Note: the PDK is modified. The flow below ran on IHP SG13G2 with a modified .lib file, in which the cells' delays, pin capacitances and power were randomly rescaled. The results are therefore not those of the original IHP SG13G2. The other PDK files (.lef, .gds, wire RC) are unchanged.

[config.mk]
export PLATFORM = ihp-sg13g2
export DESIGN_NAME = as6501_lvds_tx_flat
export DESIGN_NICKNAME = d
export VERILOG_FILES = /design/src/rtl/as6501_lvds_tx_if.sv /design/src/rtl/as6501_lvds_tx.sv /design/src/flat_wrapper.sv
export SDC_FILE = /design/constraint.sdc
export NUM_CORES = 1
export LEC_CHECK = 0
export ABC_AREA = 0
export BUFFER_PORTS_ARGS = -buffer_cell sg13g2_buf_2
export CAP_MARGIN = 25
export CORE_AREA = 20 20 222 145
export CTS_CLUSTER_DIAMETER = 150
export DETAILED_ROUTE_END_ITERATION = 10
export DIE_AREA = 0 0 242 165
export GPL_ROUTABILITY_DRIVEN = 0
export LIB_FILES = /design/modified/sg13g2_stdcell_typ_1p20V_25C.lib
export PLACE_DENSITY = 0.7
export SLEW_MARGIN = 20
export SYNTH_ARGS = -nofsm -noshare
export SYNTH_HDL_FRONTEND = slang
export SYNTH_SLANG_ARGS = --single-unit
export TNS_END_PERCENT = 5
[constraint.sdc]
create_clock -name lclk_i -period 1.95 [get_ports lclk_i]
set_input_delay 0.585 -clock lclk_i [delete_from_list [all_inputs] [get_ports lclk_i]]
set_output_delay 0.585 -clock lclk_i [all_outputs]
set_load 0.05 [all_outputs]
[src/rtl/as6501_lvds_tx_if.sv]
// Result-word stream into the AS6501 LVDS transmit model.
// Master drives word/valid, slave returns ready.
interface as6501_lvds_tx_if #(
  parameter int W = 22
) ();
  logic [W-1:0] s_tdata;
  logic         s_tvalid;
  logic         s_tready;

  modport master (
    output s_tdata,
    output s_tvalid,
    input  s_tready
  );

  modport slave (
    input  s_tdata,
    input  s_tvalid,
    output s_tready
  );
endinterface

[src/rtl/as6501_lvds_tx.sv]
// AS6501 LVDS result-link transmitter: input FIFO plus
// MSB-first SDR serializer with frame marker and IRQ.
module as6501_lvds_tx #(
  parameter int INDEX_W    = 8,
  parameter int STOP_W     = 14,
  parameter int FRAME_LEN  = 8,
  parameter int GAP        = 2,
  parameter int FIFO_DEPTH = 4
) (
  input  logic                lclk_i,
  input  logic                lrstn_i,
  input  logic                enable_i,
  as6501_lvds_tx_if.slave     s,
  output logic                frame_o,
  output logic                sdi_o,
  output logic                interrupt_o,
  output logic                busy_o,
  output logic [15:0]         word_count_o
);

  localparam int W  = INDEX_W + STOP_W;
  localparam int AW = $clog2(FIFO_DEPTH);
  localparam int CW = $clog2(W);
  localparam int GW = 4;

  localparam logic [AW:0]   FULL_CNT = (AW+1)'(FIFO_DEPTH);
  localparam logic [CW-1:0] LAST_IDX = CW'(W - 1);
  // frame stays high while bcnt is in the top FRAME_LEN positions
  localparam logic [CW-1:0] FR_TH    = CW'(W - FRAME_LEN);

  typedef enum logic [1:0] {
    ST_IDLE,
    ST_SHIFT,
    ST_GAP
  } state_t;

  state_t          state, state_n;
  logic [W-1:0]    mem [FIFO_DEPTH];
  logic [AW-1:0]   wptr, rptr;
  logic [AW:0]     cnt, cnt_n;
  logic [W-1:0]    sh, sh_n;
  logic [CW-1:0]   bcnt, bcnt_n;
  logic [GW-1:0]   gcnt, gcnt_n;
  logic            push, pop;
  logic            load, last, start;
  logic            done_q;
  logic [15:0]     word_cnt;

  assign push  = s.s_tvalid & s.s_tready;
  assign pop   = load;
  assign start = (cnt != '0) & enable_i;
  assign word_count_o = word_cnt;

  always_comb begin
    cnt_n = cnt;
    unique case ({push, pop})
      2'b10:   cnt_n = cnt + 1'b1;
      2'b01:   cnt_n = cnt - 1'b1;
      default: cnt_n = cnt;
    endcase
  end

  always_ff @(posedge lclk_i) begin
    if (push)
      mem[wptr] <= s.s_tdata;
  end

  always_comb begin
    state_n = state;
    sh_n    = sh;
    bcnt_n  = bcnt;
    gcnt_n  = gcnt;
    load    = 1'b0;
    last    = 1'b0;
    unique case (state)
      ST_IDLE: begin
        if (start)
          load = 1'b1;
      end
      ST_SHIFT: begin
        sh_n = {sh[W-2:0], 1'b0};
        if (bcnt == '0) begin
          last = 1'b1;
          if (GAP > 0) begin
            state_n = ST_GAP;
            gcnt_n  = GW'(GAP - 1);
          end else if (start) begin
            load = 1'b1;
          end else begin
            state_n = ST_IDLE;
          end
        end else begin
          bcnt_n = bcnt - 1'b1;
        end
      end
      ST_GAP: begin
        if (gcnt == '0) begin
          if (start)
            load = 1'b1;
          else
            state_n = ST_IDLE;
        end else begin
          gcnt_n = gcnt - 1'b1;
        end
      end
      default: state_n = ST_IDLE;
    endcase
    // a fresh word overrides the shift/gap updates above
    if (load) begin
      state_n = ST_SHIFT;
      sh_n    = mem[rptr];
      bcnt_n  = LAST_IDX;
    end
  end

  always_ff @(posedge lclk_i or negedge lrstn_i) begin
    if (!lrstn_i) begin
      state       <= ST_IDLE;
      sh          <= '0;
      bcnt        <= '0;
      gcnt        <= '0;
      wptr        <= '0;
      rptr        <= '0;
      cnt         <= '0;
      s.s_tready  <= 1'b0;
      frame_o     <= 1'b0;
      sdi_o       <= 1'b0;
      busy_o      <= 1'b0;
      interrupt_o <= 1'b0;
      done_q      <= 1'b0;
      word_cnt    <= '0;
    end else begin
      state       <= state_n;
      sh          <= sh_n;
      bcnt        <= bcnt_n;
      gcnt        <= gcnt_n;
      cnt         <= cnt_n;
      if (push)
        wptr <= wptr + 1'b1;
      if (pop)
        rptr <= rptr + 1'b1;
      s.s_tready  <= (cnt_n != FULL_CNT);
      sdi_o       <= (state == ST_SHIFT) & sh[W-1];
      frame_o     <= (state == ST_SHIFT) & (bcnt >= FR_TH);
      busy_o      <= (state_n != ST_IDLE);
      interrupt_o <= (cnt_n != '0) | (state_n != ST_IDLE);
      done_q      <= last;
      if (done_q)
        word_cnt <= word_cnt + 16'd1;
    end
  end

endmodule
[src/flat_wrapper.sv]
// flat-port wrapper written by rule: the top's interface ports become plain ports
module as6501_lvds_tx_flat 
#(
  parameter int INDEX_W    = 8,
  parameter int STOP_W     = 14,
  parameter int FRAME_LEN  = 8,
  parameter int GAP        = 2,
  parameter int FIFO_DEPTH = 4
)
  (lclk_i, lrstn_i, enable_i, frame_o, sdi_o, interrupt_o, busy_o, word_count_o, s_s_tdata, s_s_tvalid, s_s_tready);
  as6501_lvds_tx_if s_i ();
  input  logic lclk_i;
  input  logic lrstn_i;
  input  logic enable_i;
  output logic frame_o;
  output logic sdi_o;
  output logic interrupt_o;
  output logic busy_o;
  output logic [15:0] word_count_o;
  input wire logic [$bits(s_i.s_tdata)-1:0] s_s_tdata;
  input wire logic [$bits(s_i.s_tvalid)-1:0] s_s_tvalid;
  output wire logic [$bits(s_i.s_tready)-1:0] s_s_tready;
  assign s_i.s_tdata = s_s_tdata;
  assign s_i.s_tvalid = s_s_tvalid;
  assign s_s_tready = s_i.s_tready;
  as6501_lvds_tx #(.INDEX_W(INDEX_W), .STOP_W(STOP_W), .FRAME_LEN(FRAME_LEN), .GAP(GAP), .FIFO_DEPTH(FIFO_DEPTH)) u_core (.lclk_i(lclk_i), .lrstn_i(lrstn_i), .enable_i(enable_i), .s(s_i), .frame_o(frame_o), .sdi_o(sdi_o), .interrupt_o(interrupt_o), .busy_o(busy_o), .word_count_o(word_count_o));
endmodule
[ihp-sg13g2_excerpts/config.mk]
# Some lines of ihp-sg13g2/config.mk
# A value set with ?= is a default, which the design's own settings replace.
export DONT_USE_CELLS += \
sg13g2_lgcp_1 \
sg13g2_sighold \
sg13g2_slgcp_1 \
sg13g2_dfrbp_2
export MIN_ROUTING_LAYER    ?= Metal2
export MAX_ROUTING_LAYER    ?= Metal5
[ihp-sg13g2_excerpts/tech.lef]
# Some lines of ihp-sg13g2/lef/sg13g2_tech.lef
LAYER Metal1
  TYPE ROUTING ;
  DIRECTION HORIZONTAL ;
  PITCH 0.42 ;
  WIDTH 0.16 ;
END Metal1
LAYER Metal2
  TYPE ROUTING ;
  DIRECTION VERTICAL ;
  PITCH 0.48 ;
  WIDTH 0.20 ;
END Metal2
LAYER Metal3
  TYPE ROUTING ;
  DIRECTION HORIZONTAL ;
  PITCH 0.42 ;
  WIDTH 0.20 ;
END Metal3
LAYER Metal4
  TYPE ROUTING ;
  DIRECTION VERTICAL ;
  PITCH 0.48 ;
  WIDTH 0.20 ;
END Metal4
LAYER Metal5
  TYPE ROUTING ;
  DIRECTION HORIZONTAL ;
  PITCH 0.42 ;
  WIDTH 0.20 ;
END Metal5
# Some lines of ihp-sg13g2/lef/sg13g2_stdcell.lef
SITE CoreSite
  CLASS CORE ;
  SIZE 0.48 BY 3.78 ;
END CoreSite
[ihp-sg13g2_excerpts/setRC.tcl]
# Some lines of ihp-sg13g2/setRC.tcl
# Resistance in kohm and capacitance in pF, per um of wire. Final timing uses extracted values instead.
set_layer_rc -layer Metal2 -resistance 2.53519E-03 -capacitance 1.69121E-04
set_layer_rc -layer Metal3 -resistance 1.54329E-03 -capacitance 1.82832E-04
set_layer_rc -layer Metal4 -resistance 6.31424E-04 -capacitance 1.66454E-04
set_layer_rc -layer Metal5 -resistance 6.84051E-04 -capacitance 8.57431E-05
set_wire_rc -signal -resistance 2.07259E-03 -capacitance 1.73072E-04
set_wire_rc -clock -resistance 2.48603E-03 -capacitance 1.44812E-04
[ihp-sg13g2_excerpts/modified/cells.lib]
/* Modified .lib (not the original IHP SG13G2 values) */
/* An excerpt, not the whole library; the values are the modified ones that the flow read. It holds,
   for a selection of cell families, the type with the most total area after synthesis (run 1). It
   also covers part of the worst setup path after layout (run 1). Some of that path's arcs have
   their delay table, with only the index points near the path's slews and loads. Where several
   tables fit an arc's edges, the slowest sets its delay; tables that set no delay on this path are
   left out. Further tables are examples, with their first few index points only. Everything else is
   left out. */
/* /design/modified/sg13g2_stdcell_typ_1p20V_25C.lib (modified) */
library (sg13g2_stdcell_typ_1p20V_25C) {
  delay_model : table_lookup;
  capacitive_load_unit (1,pf);
  leakage_power_unit : "1pW";
  time_unit : "1ns";
  voltage_unit : "1V";
  input_threshold_pct_fall : 50;
  input_threshold_pct_rise : 50;
  nom_voltage : 1.2;
  output_threshold_pct_fall : 50;
  output_threshold_pct_rise : 50;
  slew_lower_threshold_pct_fall : 20;
  slew_lower_threshold_pct_rise : 20;
  slew_upper_threshold_pct_fall : 80;
  slew_upper_threshold_pct_rise : 80;
  power_lut_template (POWER_7x7ds1) {
    variable_1 : input_transition_time;
    variable_2 : total_output_net_capacitance;
  }
  lu_table_template (TIMING_DELAY_7x7ds1) {
    variable_1 : input_net_transition;
    variable_2 : total_output_net_capacitance;
  }
  power_lut_template (passive_POWER_7x1ds1) {
    variable_1 : input_transition_time;
  }
  cell (sg13g2_a221oi_1) {
    area : 14.5152;
    pin (Y) {
      direction : "output";
      function : "!((A1*A2)+(B1*B2)+C1)";
      timing () {
        related_pin : "A2";
        timing_sense : negative_unate;
        timing_type : combinational;
        when : "(A1 * B1 * !B2 * !C1)";
        cell_rise (TIMING_DELAY_7x7ds1) {
          index_1 ("0.0966, 0.174, 0.3294");
          index_2 ("0.001, 0.0234");
          values ( \
            "0.214399, 0.503716", \
            "0.244008, 0.53744", \
            "0.288327, 0.598376" \
          );
        }
      }
    }
    pin (A1) {
      direction : "input";
      capacitance : 0.00264023;
    }
    pin (A2) {
      direction : "input";
      capacitance : 0.0026722;
    }
    pin (B1) {
      direction : "input";
      capacitance : 0.00260283;
    }
    pin (B2) {
      direction : "input";
      capacitance : 0.00268833;
    }
    pin (C1) {
      direction : "input";
      capacitance : 0.00254175;
    }
  }
  cell (sg13g2_a22oi_1) {
    area : 10.8486;
    cell_leakage_power : 237.459;
    pin (Y) {
      direction : "output";
      function : "!((A1*A2)+(B1*B2))";
    }
    pin (A1) {
      direction : "input";
      capacitance : 0.00276221;
    }
    pin (A2) {
      direction : "input";
      capacitance : 0.00275516;
    }
    pin (B1) {
      direction : "input";
      capacitance : 0.0027037;
    }
    pin (B2) {
      direction : "input";
      capacitance : 0.0026837;
    }
  }
  cell (sg13g2_and2_1) {
    area : 9.072;
    cell_leakage_power : 265.587;
    pin (X) {
      direction : "output";
      function : "(A*B)";
      timing () {
        related_pin : "A";
        timing_sense : positive_unate;
        timing_type : combinational;
        cell_rise (TIMING_DELAY_7x7ds1) {
          index_1 ("0.0186, 0.0966");
          index_2 ("0.001, 0.0234, 0.039");
          values ( \
            "0.0689494, 0.140485, 0.185936", \
            "0.102427, 0.174975, 0.220347" \
          );
        }
      }
    }
    pin (A) {
      direction : "input";
      capacitance : 0.00254256;
    }
    pin (B) {
      direction : "input";
      capacitance : 0.00253612;
    }
  }
  cell (sg13g2_buf_1) {
    area : 7.2576;
    cell_leakage_power : 222.84;
    pin (X) {
      direction : "output";
      function : "A";
      timing () {
        related_pin : "A";
        timing_sense : positive_unate;
        timing_type : combinational;
        cell_rise (TIMING_DELAY_7x7ds1) {
          index_1 ("0.0966, 0.174");
          index_2 ("0.001, 0.0234, 0.039");
          values ( \
            "0.119483, 0.214888, 0.27774", \
            "0.149455, 0.245922, 0.308654" \
          );
        }
      }
    }
    pin (A) {
      direction : "input";
      capacitance : 0.00237656;
    }
  }
  cell (sg13g2_dfrbpq_1) {
    area : 48.9888;
    cell_leakage_power : 735.143;
    pin (Q) {
      direction : "output";
      function : "IQ";
      timing () {
        related_pin : "CLK";
        timing_sense : non_unate;
        timing_type : rising_edge;
        cell_fall (TIMING_DELAY_7x7ds1) {
          index_1 ("0.0186, 0.0966");
          index_2 ("0.001, 0.0234");
          values ( \
            "0.152742, 0.207027", \
            "0.189975, 0.244384" \
          );
        }
      }
    }
    pin (CLK) {
      direction : "input";
      capacitance : 0.0026312;
      internal_power () {
        rise_power (passive_POWER_7x1ds1) {
          index_1 ("0.0186, 0.0966");
          values ( \
            "0.00983165, 0.00948784" \
          );
        }
      }
    }
    pin (D) {
      direction : "input";
      capacitance : 0.00134864;
    }
    pin (RESET_B) {
      direction : "input";
      capacitance : 0.00483233;
    }
    ff (IQ,IQN) {
      clear : "RESET_B'";
      clocked_on : "CLK";
      next_state : "D";
    }
  }
  cell (sg13g2_inv_1) {
    area : 5.4432;
    cell_leakage_power : 103.955;
    pin (Y) {
      direction : "output";
      function : "!(A)";
      timing () {
        related_pin : "A";
        timing_sense : negative_unate;
        timing_type : combinational;
        cell_rise (TIMING_DELAY_7x7ds1) {
          index_1 ("0.0186, 0.0966");
          index_2 ("0.001, 0.0234");
          values ( \
            "0.0178913, 0.0738603", \
            "0.0346551, 0.11082" \
          );
        }
      }
    }
    pin (A) {
      direction : "input";
      capacitance : 0.00226529;
    }
  }
  cell (sg13g2_mux2_1) {
    area : 18.144;
    cell_leakage_power : 618.311;
    pin (X) {
      direction : "output";
      function : "(!S*A0)+(S*A1)";
      timing () {
        related_pin : "A0";
        timing_sense : positive_unate;
        timing_type : combinational;
        cell_rise (TIMING_DELAY_7x7ds1) {
          index_1 ("0.0186, 0.0966, 0.174");
          index_2 ("0.001, 0.0234, 0.039");
          values ( \
            "0.101091, 0.191455, 0.248255", \
            "0.146533, 0.237323, 0.294246", \
            "0.177456, 0.269389, 0.326495" \
          );
        }
      }
      internal_power () {
        related_pin : "S";
        rise_power (POWER_7x7ds1) {
          index_1 ("0.0186, 0.0966");
          index_2 ("0.001, 0.0234");
          values ( \
            "0.00753372, 0.00784962", \
            "0.00745791, 0.00775779" \
          );
        }
      }
    }
    pin (A0) {
      direction : "input";
      capacitance : 0.00264152;
    }
    pin (A1) {
      direction : "input";
      capacitance : 0.00274038;
    }
    pin (S) {
      direction : "input";
      capacitance : 0.00479779;
    }
  }
  cell (sg13g2_nand2_1) {
    area : 7.2576;
    cell_leakage_power : 169.803;
    pin (Y) {
      direction : "output";
      function : "!(A*B)";
      timing () {
        related_pin : "A";
        timing_sense : negative_unate;
        timing_type : combinational;
        cell_fall (TIMING_DELAY_7x7ds1) {
          index_1 ("0.0186, 0.0966, 0.174");
          index_2 ("0.001, 0.0234");
          values ( \
            "0.0479374, 0.197386", \
            "0.0841606, 0.263302", \
            "0.104579, 0.319905" \
          );
        }
      }
    }
    pin (A) {
      direction : "input";
      capacitance : 0.00225103;
    }
    pin (B) {
      direction : "input";
      capacitance : 0.00232293;
    }
  }
  cell (sg13g2_nor2_1) {
    area : 7.2576;
    cell_leakage_power : 130.19;
    pin (Y) {
      direction : "output";
      function : "!(A+B)";
      timing () {
        related_pin : "A";
        timing_sense : negative_unate;
        timing_type : combinational;
        cell_rise (TIMING_DELAY_7x7ds1) {
          index_1 ("0.0186, 0.0966, 0.174");
          index_2 ("0.001, 0.0234");
          values ( \
            "0.0440453, 0.181563", \
            "0.0688911, 0.214242", \
            "0.0823914, 0.242756" \
          );
        }
      }
    }
    pin (A) {
      direction : "input";
      capacitance : 0.0026758;
    }
    pin (B) {
      direction : "input";
      capacitance : 0.00256877;
    }
  }
  cell (sg13g2_o21ai_1) {
    area : 9.072;
    cell_leakage_power : 253.28;
    pin (Y) {
      direction : "output";
      function : "!((A1+A2)*B1)";
      timing () {
        related_pin : "B1";
        timing_sense : negative_unate;
        timing_type : combinational;
        when : "(!A1 * A2)";
        cell_rise (TIMING_DELAY_7x7ds1) {
          index_1 ("0.0186, 0.0966, 0.174");
          index_2 ("0.001, 0.0234, 0.039");
          values ( \
            "0.0317157, 0.125674, 0.188943", \
            "0.0604903, 0.17818, 0.242824", \
            "0.0756399, 0.221974, 0.291914" \
          );
        }
      }
      internal_power () {
        related_pin : "B1";
        rise_power (POWER_7x7ds1) {
          index_1 ("0.0186, 0.0966, 0.174");
          index_2 ("0.001, 0.0234, 0.039");
          values ( \
            "0.00148448, 0.00193465, 0.00192797", \
            "0.00135005, 0.00172776, 0.00176192", \
            "0.00148002, 0.00160096, 0.00172048" \
          );
        }
      }
    }
    pin (A1) {
      direction : "input";
      capacitance : 0.00266352;
    }
    pin (A2) {
      direction : "input";
      capacitance : 0.00263907;
    }
    pin (B1) {
      direction : "input";
      capacitance : 0.00253561;
    }
  }
  cell (sg13g2_or4_1) {
    area : 14.5152;
    cell_leakage_power : 203.539;
    pin (X) {
      direction : "output";
      function : "(A+B+C+D)";
      timing () {
        related_pin : "A";
        timing_sense : positive_unate;
        timing_type : combinational;
        cell_fall (TIMING_DELAY_7x7ds1) {
          index_1 ("0.0186, 0.0966");
          index_2 ("0.001, 0.0234");
          values ( \
            "0.232906, 0.341615", \
            "0.265638, 0.37432" \
          );
        }
      }
    }
    pin (A) {
      direction : "input";
      capacitance : 0.00212204;
    }
    pin (B) {
      direction : "input";
      capacitance : 0.00204766;
    }
    pin (C) {
      direction : "input";
      capacitance : 0.0020208;
    }
    pin (D) {
      direction : "input";
      capacitance : 0.00195348;
    }
  }
  cell (sg13g2_tiehi) {
    area : 7.2576;
    cell_leakage_power : 152.714;
    pin (L_HI) {
      direction : "output";
      function : "1";
    }
  }
  cell (sg13g2_xnor2_1) {
    area : 14.5152;
    cell_leakage_power : 407.063;
    pin (Y) {
      direction : "output";
      function : "!(A^B)";
      timing () {
        related_pin : "A";
        timing_sense : non_unate;
        timing_type : combinational;
        cell_rise (TIMING_DELAY_7x7ds1) {
          index_1 ("0.0186, 0.0966");
          index_2 ("0.001, 0.0234, 0.039");
          values ( \
            "0.0647314, 0.221834, 0.328853", \
            "0.097506, 0.260114, 0.367566" \
          );
        }
      }
    }
    pin (A) {
      direction : "input";
      capacitance : 0.00517205;
    }
    pin (B) {
      direction : "input";
      capacitance : 0.00468125;
    }
  }
}
The following results are with the modified .lib, not the original.
==> Cells and area after synthesis (run 1), for the excerpt's cell types <==
{ "synth_cells_by_type": {"columns": ["lib_cell", "n", "area_um2"], "rows": [
  ["dfrbpq_1", 150, 7348.3],
  ["mux2_1", 93, 1687.4],
  ["o21ai_1", 32, 290.3],
  ["xnor2_1", 18, 261.3],
  ["nand2_1", 26, 188.7],
  ["a22oi_1", 16, 173.6],
  ["buf_1", 23, 166.9],
  ["inv_1", 24, 130.6],
  ["nor2_1", 14, 101.6],
  ["a221oi_1", 2, 29.0],
  ["or4_1", 2, 29.0],
  ["and2_1", 2, 18.1],
  ["tiehi", 1, 7.3],
  ["types not in the excerpt (21)", 92, 1643.8],
  ["all cells", 495, 12076.0]
]} }

==> Worst setup path after layout (run 1), arc by arc <==
Extracted parasitics: loads include the wires, and delays are computed at the effective capacitance, not at the whole load.
{ "layout_launch": {"kind": "register -> register", "launch_clk_at_ns": 0.5667} }
{ "layout_arcs": {"columns": ["lib_cell", "arc", "edge_in_out", "input_wire_delay_ns", "input_transition_ns", "fanout", "load_pF", "cell_delay_ns", "t_out_ns"], "rows": [
  ["dfrbpq_1", "CLK -> Q", "rise -> fall", 0.0000, 0.0347, 4, 0.0211, 0.2088, 0.7755],
  ["or4_1", "A -> X", "fall -> fall", 0.0004, 0.0716, 4, 0.0156, 0.3260, 1.1018],
  ["a221oi_1", "A2 -> Y", "fall -> rise", 0.0001, 0.1039, 1, 0.0034, 0.2486, 1.3505],
  ["buf_2", "A -> X", "rise -> rise", 0.0000, 0.1642, 5, 0.0217, 0.2123, 1.5628],
  ["buf_2", "A -> X", "rise -> rise", 0.0002, 0.0835, 7, 0.0383, 0.2085, 1.7715],
  ["buf_1", "A -> X", "rise -> rise", 0.0008, 0.1261, 4, 0.0195, 0.2098, 1.9821],
  ["nand2_1", "A -> Y", "rise -> fall", 0.0003, 0.1266, 1, 0.0052, 0.1287, 2.1110],
  ["o21ai_1", "B1 -> Y", "fall -> rise", 0.0000, 0.0932, 1, 0.0042, 0.0759, 2.1870]
]} }
{ "layout_capture": {"arrival_time_ns": 2.1870, "required_time_ns": 2.3783, "slack_ns": 0.1913} }

The following results are with the modified .lib, not the original.
==> results of run 1 <==
worst paths after layout:
check                               endpoint  cells past startpoint      startpoint
max                            u_core.sh[19]                      7  u_core.gcnt[0]
min                        u_core.mem[0][14]                      2   s_s_tdata[14]
max reg2reg                    u_core.sh[19]                      7  u_core.gcnt[0]
min reg2reg                     u_core.sh[1]                      2    u_core.sh[1]
max in group asynchronous       u_core.sh[9]                      3         lrstn_i
min in group asynchronous     u_core.gcnt[3]                      2         lrstn_i
sequential cells by signal, summed over array words and instances (netlist names):
signal / flops
u_core.cnt: 3
u_core.interrupt_o: 1
u_core.busy_o: 1
u_core.wptr: 2
u_core.word_count_o: 16
u_core.sh: 22
u_core.state: 2
u_core.sdi_o: 1
u_core.frame_o: 1
u_core.bcnt: 5
u_core.mem: 88
u_core.rptr: 2
u_core.gcnt: 4
u_core.s.s_tready: 1
u_core.done_q: 1
cell usage in the layout, fill, tap and decap left out, types with 5 or more instances in the layout:
cell type / netlist / final
dfrbpq_1: 150 / 150
nor2_1: 14 / 14
a22oi_1: 16 / 16
mux2_1: 93 / 93
buf_2: 5 / 70
inv_1: 24 / 24
o21ai_1: 32 / 32
nand2_1: 26 / 26
mux4_1: 22 / 22
a21oi_1: 10 / 10
xnor2_1: 18 / 18
tiehi: 1 / 88
buf_8: 2 / 43
nor3_1: 7 / 7
nand4_1: 5 / 5
buf_16: 1 / 16
xor2_1: 6 / 6
nand3_1: 10 / 10
buf_1: 23 / 27
metal layers:
layer	GRT usage, %	part of all wire [%]	wire length, um	vias up
Metal2	16.4	53	10300	1911
Metal1	-	-	-	2240
Metal5	0	0	0	-
Metal4	0	1.8	362	0
Metal3	11.2	45	8880	64
synthesized netlist by cell type (all sizes together) (2+ instances only):
| library cell | instances | area [um^2] |
|---|---|---|
| o21ai | 32 | 290 |
| nor3 | 8 | 79.8 |
| nor4 | 2 | 21.8 |
| buf | 34 | 348 |
| inv | 24 | 131 |
| mux4 | 22 | 838 |
| xor2 | 6 | 87.1 |
| a22oi | 16 | 174 |
| or4 | 2 | 29.0 |
| a21oi | 10 | 90.7 |
| or3 | 2 | 25.4 |
| a221oi | 2 | 29.0 |
| a21o | 2 | 25.4 |
| nor2b | 3 | 27.2 |
| or2 | 2 | 18.1 |
| nor2 | 14 | 102 |
| mux2 | 93 | 1690 |
| nand3 | 10 | 90.7 |
| nand3b | 2 | 25.4 |
| xnor2 | 18 | 261 |
| nand4 | 5 | 54.4 |
| and2 | 2 | 18.1 |
| nand2 | 26 | 189 |
| nand2b | 5 | 50.8 |
| dfrbpq | 150 | 7350 |
cell families after synthesis:
kind of cell	synth area share, %
and+or+nand+nor	6.28
buffers and inverters	3.97
other	0.0601
DFF	60.9
muxes	20.9
AOI/OAI and AO/OA	5.04
xor gates and xnor gates	2.88
metrics by stage:
step / cells / worst slack [ns] / utilization (%) / cell area [um^2] / hold WS [ns]
final: 708 / 0.191 / 61.5 / 15000 / 0.295
after global routing: 708 / 0.0750 / 61.5 / 15000 / 0.260
after CTS: 708 / 0.198 / 61.5 / 15000 / 0.268
after detailed placement: 649 / 0.0390 / 54.9 / 13400 / 0.286
after global placement: 649 / 0.0967 / 54.9 / 13400 / 0.279
after floorplan: 582 / 0.141 / - / 12700 / 0.243
power by group through the flow:
stage / clock network [uW] / logic, uW / registers (uW)
final: 3290 / 2590 / 5830
after global routing: 3460 / 2830 / 5930
after CTS: 3330 / 2610 / 5840
after detailed placement: 0 / 2590 / 5880
after global placement: 0 / 2530 / 5820
after floorplan: 0 / 1900 / 5760
area by class of cell:
type / instances / area, um^2 / area share, %
Sequential cell: 150 / 7350 / 49.0
Multi-Input combinational cell: 286 / 4240 / 28.3
Clock buffer: 59 / 1590 / 10.6
Timing Repair Buffer: 101 / 1030 / 6.90
Tie cell: 88 / 639 / 4.26
Inverter: 24 / 131 / 0.872
worst max-delay path, cell delays in order (launching register included):
cell and delay [ns]:
dfrbpq_1 0.21, or4_1 0.33, a221oi_1 0.25, buf_2 0.21, buf_2 0.21, buf_1 0.21
nand2_1 0.13, o21ai_1 0.08
==> impl_metrics.yaml, run 1 <==
outcome:
  status: "finished with violations"
  violations: "max-fanout violations"
flow_run:
  maxCapViolations: 0
power:
  seqPwrFrac_pct: 49.8
  p_leak_uw: 1.72
  powerDensity_nw_per_um2: 781
  power.internal_uw: 8960
  swShare_pct: 23.5
  pwr-share-comb_pct: 22.1
  power.total_uw: 11700
  clkPwrFrac_pct: 28.1
  switchingPower_uw: 2750
  ir_worst_vdd_uv: 5240
worst_setup_path:
  endpoint_kind: "register"
  cp_data_required_time_ns: 2.38
  setup.worst_path.class: "register to register"
  cp.arrival_ns: 2.19
  startpoint_type: "register"
  reg2reg_slack_ns: 0.19
  critical_path.max_fanout: 7
routing:
  wl_per_cell_um: 27.6
  drt-initial-drc-count: 208
  drc: 0
  drtPass1Iterations: 4
  vias: 4215
  avgViaCountPerCell: 5.95
  routed_wirelength_mm: 19.6
  drtAntennaViolNets: 0
finish:
  area_growth_pct: 24.1
  drive_above_1_share_pct: 19.1
  n_antenna_cell: 0
  fillCellCount: 1124
  nets: 726
cts:
  ctsHoldBuffers: 0
  cts.sinks: 150
  cts_max_path_buffers: 3
  clk_latency_ns: 0.57
  htree_levels: 5
  cts_tree: "built"
  root_buffer: "buf_8"
  cts_setup_buffers: 0
  cts_resized: 0
  clkTransAtPathRegs_ns: 0.04
  numCtsBuffers: 49
die:
  core_area_um2: 24400
  n_tap_cell: 0
  design.die.area_um2: 39900
  die_w_um: 242
  io_pins: 47
  start_util_pct: 49.5
  rows: 32
  fp.dieH_um: 165
yosys:
  synthDistinctLibCells: 34
  ys_warn_count: 1
  syn_area_per_cell_um2: 24.4
  syn_area_um2: 12100
  ys.flop_type: "dfrbpq_1"
  ys_ff_latch: 150
  syn_inst: 495
  ys_seq_area_share_pct: 60.9
placement:
  io_buffers: 46
  dpl.hpwl_mm: 14.3
sta:
  skew_ns: 0.00644
  setup_viol: 0
  rsz0062_at_grt: "no"
  hold_violations: 0
  relSlewSlack_pct: 82.5
  drv_fanout: 1
  slew_violations: 0
  final.setup.tns_ns: 0
  clock.fmax_mhz: 569
  period_share_pct: 90.2
  worst_pin_slew_ns: 0.438
  fin_crit_ns: 1.76
global_route:
  grt_max_degree: 17
  grt_use_total_pct: 6.74
  overflow: 0
  first_global_vias: 4598
  grt_pass1_wl_mm: 31.0
  antenna_found_initial: 0
worst_hold_path:
  hold_class: "primary input to register"
Note: power is estimated with default switching activity, not from simulation.
==> inputs of run 2 (changes only) <==
CELL_PAD_IN_SITES_DETAIL_PLACEMENT = 2   (was default)
CELL_PAD_IN_SITES_GLOBAL_PLACEMENT = 2   (was default)
CORE_AREA = 20 20 211 166   (was 20 20 222 145)
DIE_AREA = 0 0 231 186   (was 0 0 242 165)
PLACE_DENSITY = 0.81   (was 0.7)
The following results are with the modified .lib, not the original.
==> run 2 against run 1 <==
Against the previous run: register-to-register slack lost 0.05 ns; non-clock buffer count is the same; worst hold slack lost 0.012 ns; flip-flop and latch count is the same; the flow still finishes with violations (max-fanout violations); sequential power grew 1%; design area grew 0.47%; critical path type unchanged; critical path depth is the same; first-iteration DRC count shrank 2.4%.
==> impl_metrics.yaml, run 2 (synthesized netlist as in run 1, its figures left out) <==
worst_setup_path:
  critPathSlowestCell: "or4_1"
  reg2reg_to: "u_core.sh[0]"
  startpoint_type: "register"
  endpoint_kind: "register"
  crit_path_end: "u_core.sh[0]"
  reg2reg_slack_ns: 0.14
  setup.worst_path.class: "register to register"
  critical_path.max_fanout: 8
  path_common_cell: "buf_2"
  r2r_cells: 7
  critPathBufInv: 3
  cp.arrival_ns: 2.25
  cp_slowest_stage_delay_ns: 0.33
  rr_startpoint: "u_core.gcnt[0]"
  cp_data_required_time_ns: 2.39
  path_delay_family: "buffers and inverters"
  critical_path_depth: 7
  startpoint: "u_core.gcnt[0]"
  path_cells: "or4_1, a221oi_1, buf_2, buf_2, buf_1, nand2_1, o21ai_1"
sta:
  holdWs_ns: 0.283
  period_share_pct: 92.9
  final.setup.tns_ns: 0
  relSlewSlack_pct: 83.1
  clock.fmax_mhz: 552
  setup_viol: 0
  skew_ns: 0.0128
  fin_crit_ns: 1.81
  slew_violations: 0
  timing.final.ws_setup_ns: 0.138
  worst_pin_slew_ns: 0.424
  drv_fanout: 1
  hold_violations: 0
cts:
  clkTransAtPathRegs_ns: 0.04
  numCtsBuffers: 49
  root_buffer: "buf_8"
  cts_setup_buffers: 0
  cts_tree: "built"
  cts_max_path_buffers: 3
  clk_latency_ns: 0.59
  cts.sinks: 150
  htree_levels: 5
outcome:
  status: "finished with violations"
  violations: "max-fanout violations"
die:
  rows: 37
  core_area_um2: 26700
  fp.dieH_um: 186
  n_tap_cell: 0
  die_w_um: 231
  io_pins: 47
  design.die.area_um2: 43000
  start_util_pct: 45.3
routing:
  dr_wl_metal4_um: 169
  wl_per_cell_um: 33.1
  avgViaCountPerCell: 6.08
  drtAntennaViolNets: 0
  wl_metal2_mm: 13.4
  metal3_length_mm: 9.93
  vias: 4302
  drt-initial-drc-count: 203
  drtPass1Iterations: 4
  drc: 0
  routed_wirelength_mm: 23.5
finish:
  area_growth_pct: 24.7
  top_register: "u_core.mem"
  largest_reg_flops: 88
  mostFrequentLayoutCells: "dfrbpq_1, mux2_1, tiehi, buf_2, buf_8"
  final_common_cell: "dfrbpq_1"
  drive_above_1_share_pct: 19.9
  nets: 726
  n_antenna_cell: 0
  utilization_pct: 56.5
placement:
  place_ws_ns: -0.0157
  io_buffers: 46
  dpl.hpwl_mm: 16.7
worst_hold_path:
  hold_class: "register to register"
global_route:
  overflow: 0
  first_global_vias: 4996
  grt_use_total_pct: 7.52
  grt_max_degree: 17
  grt_pass1_wl_mm: 36.8
  antenna_found_initial: 0
power:
  ir_worst_vdd_uv: 13200
  p_leak_uw: 2.03
  powerDensity_nw_per_um2: 792
  power.total_uw: 11900
flow_run:
  maxCapViolations: 0
[run 2: how the worst min path moves through the flow]
stage / start / endpoint / slack [ns] / cells past startpoint
final: u_core.sh[21] / u_core.sdi_o / 0.28 / 2
after global routing: s_s_tdata[12] / u_core.mem[3][12] / 0.24 / 2
after CTS: s_s_tdata[14] / u_core.mem[3][14] / 0.27 / 2
after detailed placement: u_core.sh[21] / u_core.sdi_o / 0.28 / 2
after global placement: u_core.word_count_o[15] / u_core.word_count_o[15] / 0.28 / 1
after floorplan: u_core.sh[21] / u_core.sdi_o / 0.24 / 2
[run 2: power by group]
| part | total (uW) | switching, uW | internal [uW] |
|---|---|---|---|
| registers | 5890 | 558 | 5330 |
| logic | 2710 | 1290 | 1420 |
| clock network | 3320 | 1080 | 2240 |
[run 2: layout make-up]
type | count | area, um^2
multi-input cells | 286 | 4240
flip-flops and latches | 150 | 7350
clock buffers | 59 | 1590
repair buffers | 101 | 1100
tie cells | 88 | 639
inverters | 24 | 131
fillers | 1455 | 11600
[run 2: through the flow]
| step | cells | instance area (um^2) |
|---|---|---|
| 3_5_place_dp | 649 | 13500 |
| 3_3_place_gp | 649 | 13500 |
| 2_1_floorplan | 582 | 12700 |
| 6_report | 708 | 15100 |
| 5_1_grt | 708 | 15100 |
| 4_1_cts | 708 | 15100 |
[run 2: per-layer routing]
metal / vias to the layer above / GRT usage, % / part of all wire [%]
Metal5: - / 0 / 0
Metal4: 0 / 0 / 0.72
Metal3: 22 / 11.5 / 42
Metal2: 2032 / 19.6 / 57
Metal1: 2248 / - / -
[run 2: worst register-to-register path, stage delays in order (launching register included)]
cell	delay, ns
dfrbpq_1	0.21
or4_1	0.33
a221oi_1	0.29
buf_2	0.24
buf_2	0.21
buf_1	0.18
nand2_1	0.13
o21ai_1	0.08
[run 2: what timing repair did]
action	in CTS	in global routing
endpoints found under the hold margin	0	0
gates resized for setup	0	3
hold buffers	0	0
setup endpoints to repair	0	7
==> inputs of run 3 (changes only) <==
CORE_AREA = 20 20 171 204   (was 20 20 211 166)
DIE_AREA = 0 0 191 224   (was 0 0 231 186)
The following results are with the modified .lib, not the original.
==> run 3 against run 2 <==
Against the previous run: the run still ends with max-fanout violations unresolved; flip-flop and latch count did not move; clock power about the same; sequential share of layout area increased by 0.082 points; wire length rose by 0.32%; cell count rose by 0.56%; design area is 0.17% lower; critical path depth shrank 1; first-iteration DRC count fell by 13%; combinational power barely moved; non-clock buffer count is 4 higher; critical path type unchanged; largest power group unchanged.
==> impl_metrics.yaml, run 3 (synthesized netlist as in run 1, its figures left out) <==
outcome:
  status: "finished with violations"
  violations: "max-fanout violations"
cts:
  root_buffer: "buf_8"
  ctsHoldBuffers: 0
  clkTransAtPathRegs_ns: 0.04
  htree_levels: 5
  numCtsBuffers: 49
  cts_tree: "built"
  cts_resized: 0
  clk_latency_ns: 0.58
  cts.sinks: 150
  cts_setup_buffers: 0
  cts_max_path_buffers: 3
die:
  fp.dieH_um: 224
  die_w_um: 191
  design.die.area_um2: 42800
  core_area_um2: 26800
  io_pins: 47
  start_util_pct: 45.1
  rows: 47
  n_tap_cell: 0
power:
  swShare_pct: 24.8
  clkPwrFrac_pct: 28.0
  switchingPower_uw: 2960
  power.total_uw: 11900
  p_leak_uw: 2.07
  powerDensity_nw_per_um2: 793
  seqPwrFrac_pct: 49.4
  pwr-share-comb_pct: 22.5
  ir_worst_vdd_uv: 13100
  power.internal_uw: 8960
sta:
  setup_viol: 0
  timing.final.ws_setup_ns: 0.209
  final.setup.tns_ns: 0
  rsz0062_at_grt: "no"
  hold_violations: 0
  fin_crit_ns: 1.74
  worst_pin_slew_ns: 0.436
  relSlewSlack_pct: 82.6
  period_share_pct: 89.3
  drv_fanout: 1
  clock.fmax_mhz: 574
  skew_ns: 0.0131
  slew_violations: 0
finish:
  fillCellCount: 1457
  drive_above_1_share_pct: 19.0
  design_area_um2: 15000
  largest_reg_flops: 88
  area_growth_pct: 24.5
  top_register: "u_core.mem"
  mostFrequentLayoutCells: "dfrbpq_1, mux2_1, tiehi, buf_2, buf_8"
  final_common_cell: "dfrbpq_1"
  utilization_pct: 56.1
  nets: 730
  n_antenna_cell: 0
worst_setup_path:
  path_delay_family: "simple AND/OR/NAND/NOR gates"
  critical_path.max_fanout: 6
  reg2reg_slack_ns: 0.21
  critPathSlowestCell: "or4_1"
  cp.arrival_ns: 2.19
  r2r_cells: 6
  rr_startpoint: "u_core.gcnt[0]"
  endpoint_kind: "register"
  cp_slowest_stage_delay_ns: 0.29
  path_cells: "or4_1, a221oi_1, buf_2, nand2b_2, buf_2, o21ai_1"
  cp_data_required_time_ns: 2.40
  reg2reg_to: "u_core.sh[9]"
  startpoint_type: "register"
  path_common_cell: "buf_2"
  critPathBufInv: 2
  setup.worst_path.class: "register to register"
  critical_path_depth: 6
routing:
  drtAntennaViolNets: 0
  avgViaCountPerCell: 6.16
  drtPass1Iterations: 4
  drt-initial-drc-count: 177
  metal3_length_mm: 9.22
  wl_metal2_mm: 14.1
  wl_per_cell_um: 33.1
  drc: 0
  vias: 4386
  dr_wl_metal4_um: 231
  routed_wirelength_mm: 23.5
global_route:
  overflow: 0
  antenna_found_initial: 0
  grt_use_total_pct: 7.47
  grt_pass1_wl_mm: 36.3
  first_global_vias: 4953
  grt_max_degree: 17
placement:
  place_ws_ns: 0.0105
  dpl.hpwl_mm: 16.2
  placed_area_um2: 13400
  io_buffers: 46
worst_hold_path:
  hold_class: "register to register"
  worstHoldStart: "u_core.sh[21]"
  min_path_cells: 2
  min_to: "u_core.sdi_o"
flow_run:
  maxCapViolations: 0
==> run 3: changes by cell type in the layout (fill, tap and decap cells not counted), sizes merged <==
cell	change
buf	+4
==> run 3: layout make-up <==
| class | count | area, um^2 | area share (%) |
|---|---|---|---|
| clock buffer | 59 | 1590 | 10.6 |
| inverter | 24 | 131 | 0.869 |
| multi-input combinational | 286 | 4240 | 28.2 |
| sequential | 150 | 7350 | 48.9 |
| tie | 88 | 639 | 4.25 |
| timing repair buffer | 105 | 1080 | 7.18 |
==> run 3: worst register-to-register path, stage delays in order (launching register included) <==
cell,delay (ns)
dfrbpq_1,0.20
or4_1,0.29
a221oi_1,0.29
buf_2,0.23
nand2b_2,0.24
buf_2,0.25
o21ai_1,0.10
==> run 3: worst max path at each step <==
stage,start,endpoint,slack [ns]
final,u_core.gcnt[0],u_core.sh[9],0.21
after CTS,u_core.gcnt[0],u_core.sh[9],0.13
after detailed placement,enable_i,u_core.sh[17],0.01
after global routing,u_core.gcnt[0],u_core.sh[9],0.005
after floorplan,s_s_tvalid,u_core.mem[0][0],0.14
after global placement,enable_i,u_core.sh[8],0.06
==> run 3: power groups by stage <==
| stage | Combinational, uW | Clock (uW) | Sequential, uW |
|---|---|---|---|
| 2_1_floorplan | 1900 | 0 | 5760 |
| 3_3_place_gp | 2520 | 0 | 5850 |
| 3_5_place_dp | 2650 | 0 | 5920 |
| 4_1_cts | 2710 | 3380 | 5900 |
| 5_1_grt | 2940 | 3520 | 6000 |
| 6_report | 2690 | 3340 | 5890 |
==> run 3: metal layers <==
metal	part of all wire (%)	track usage (%)	vias to the layer above
Metal5	0	0	-
Metal4	0.98	0	0
Metal3	39	10.6	26
Metal2	60	20.3	2111
Metal1	-	-	2249
==> run 3: metrics by stage <==
step / std cells / hold slack [ns]
detailed placement: 653 / 0.267
floorplan: 582 / 0.243
global route: 712 / 0.262
CTS: 712 / 0.260
finish: 712 / 0.283
global placement: 653 / 0.258
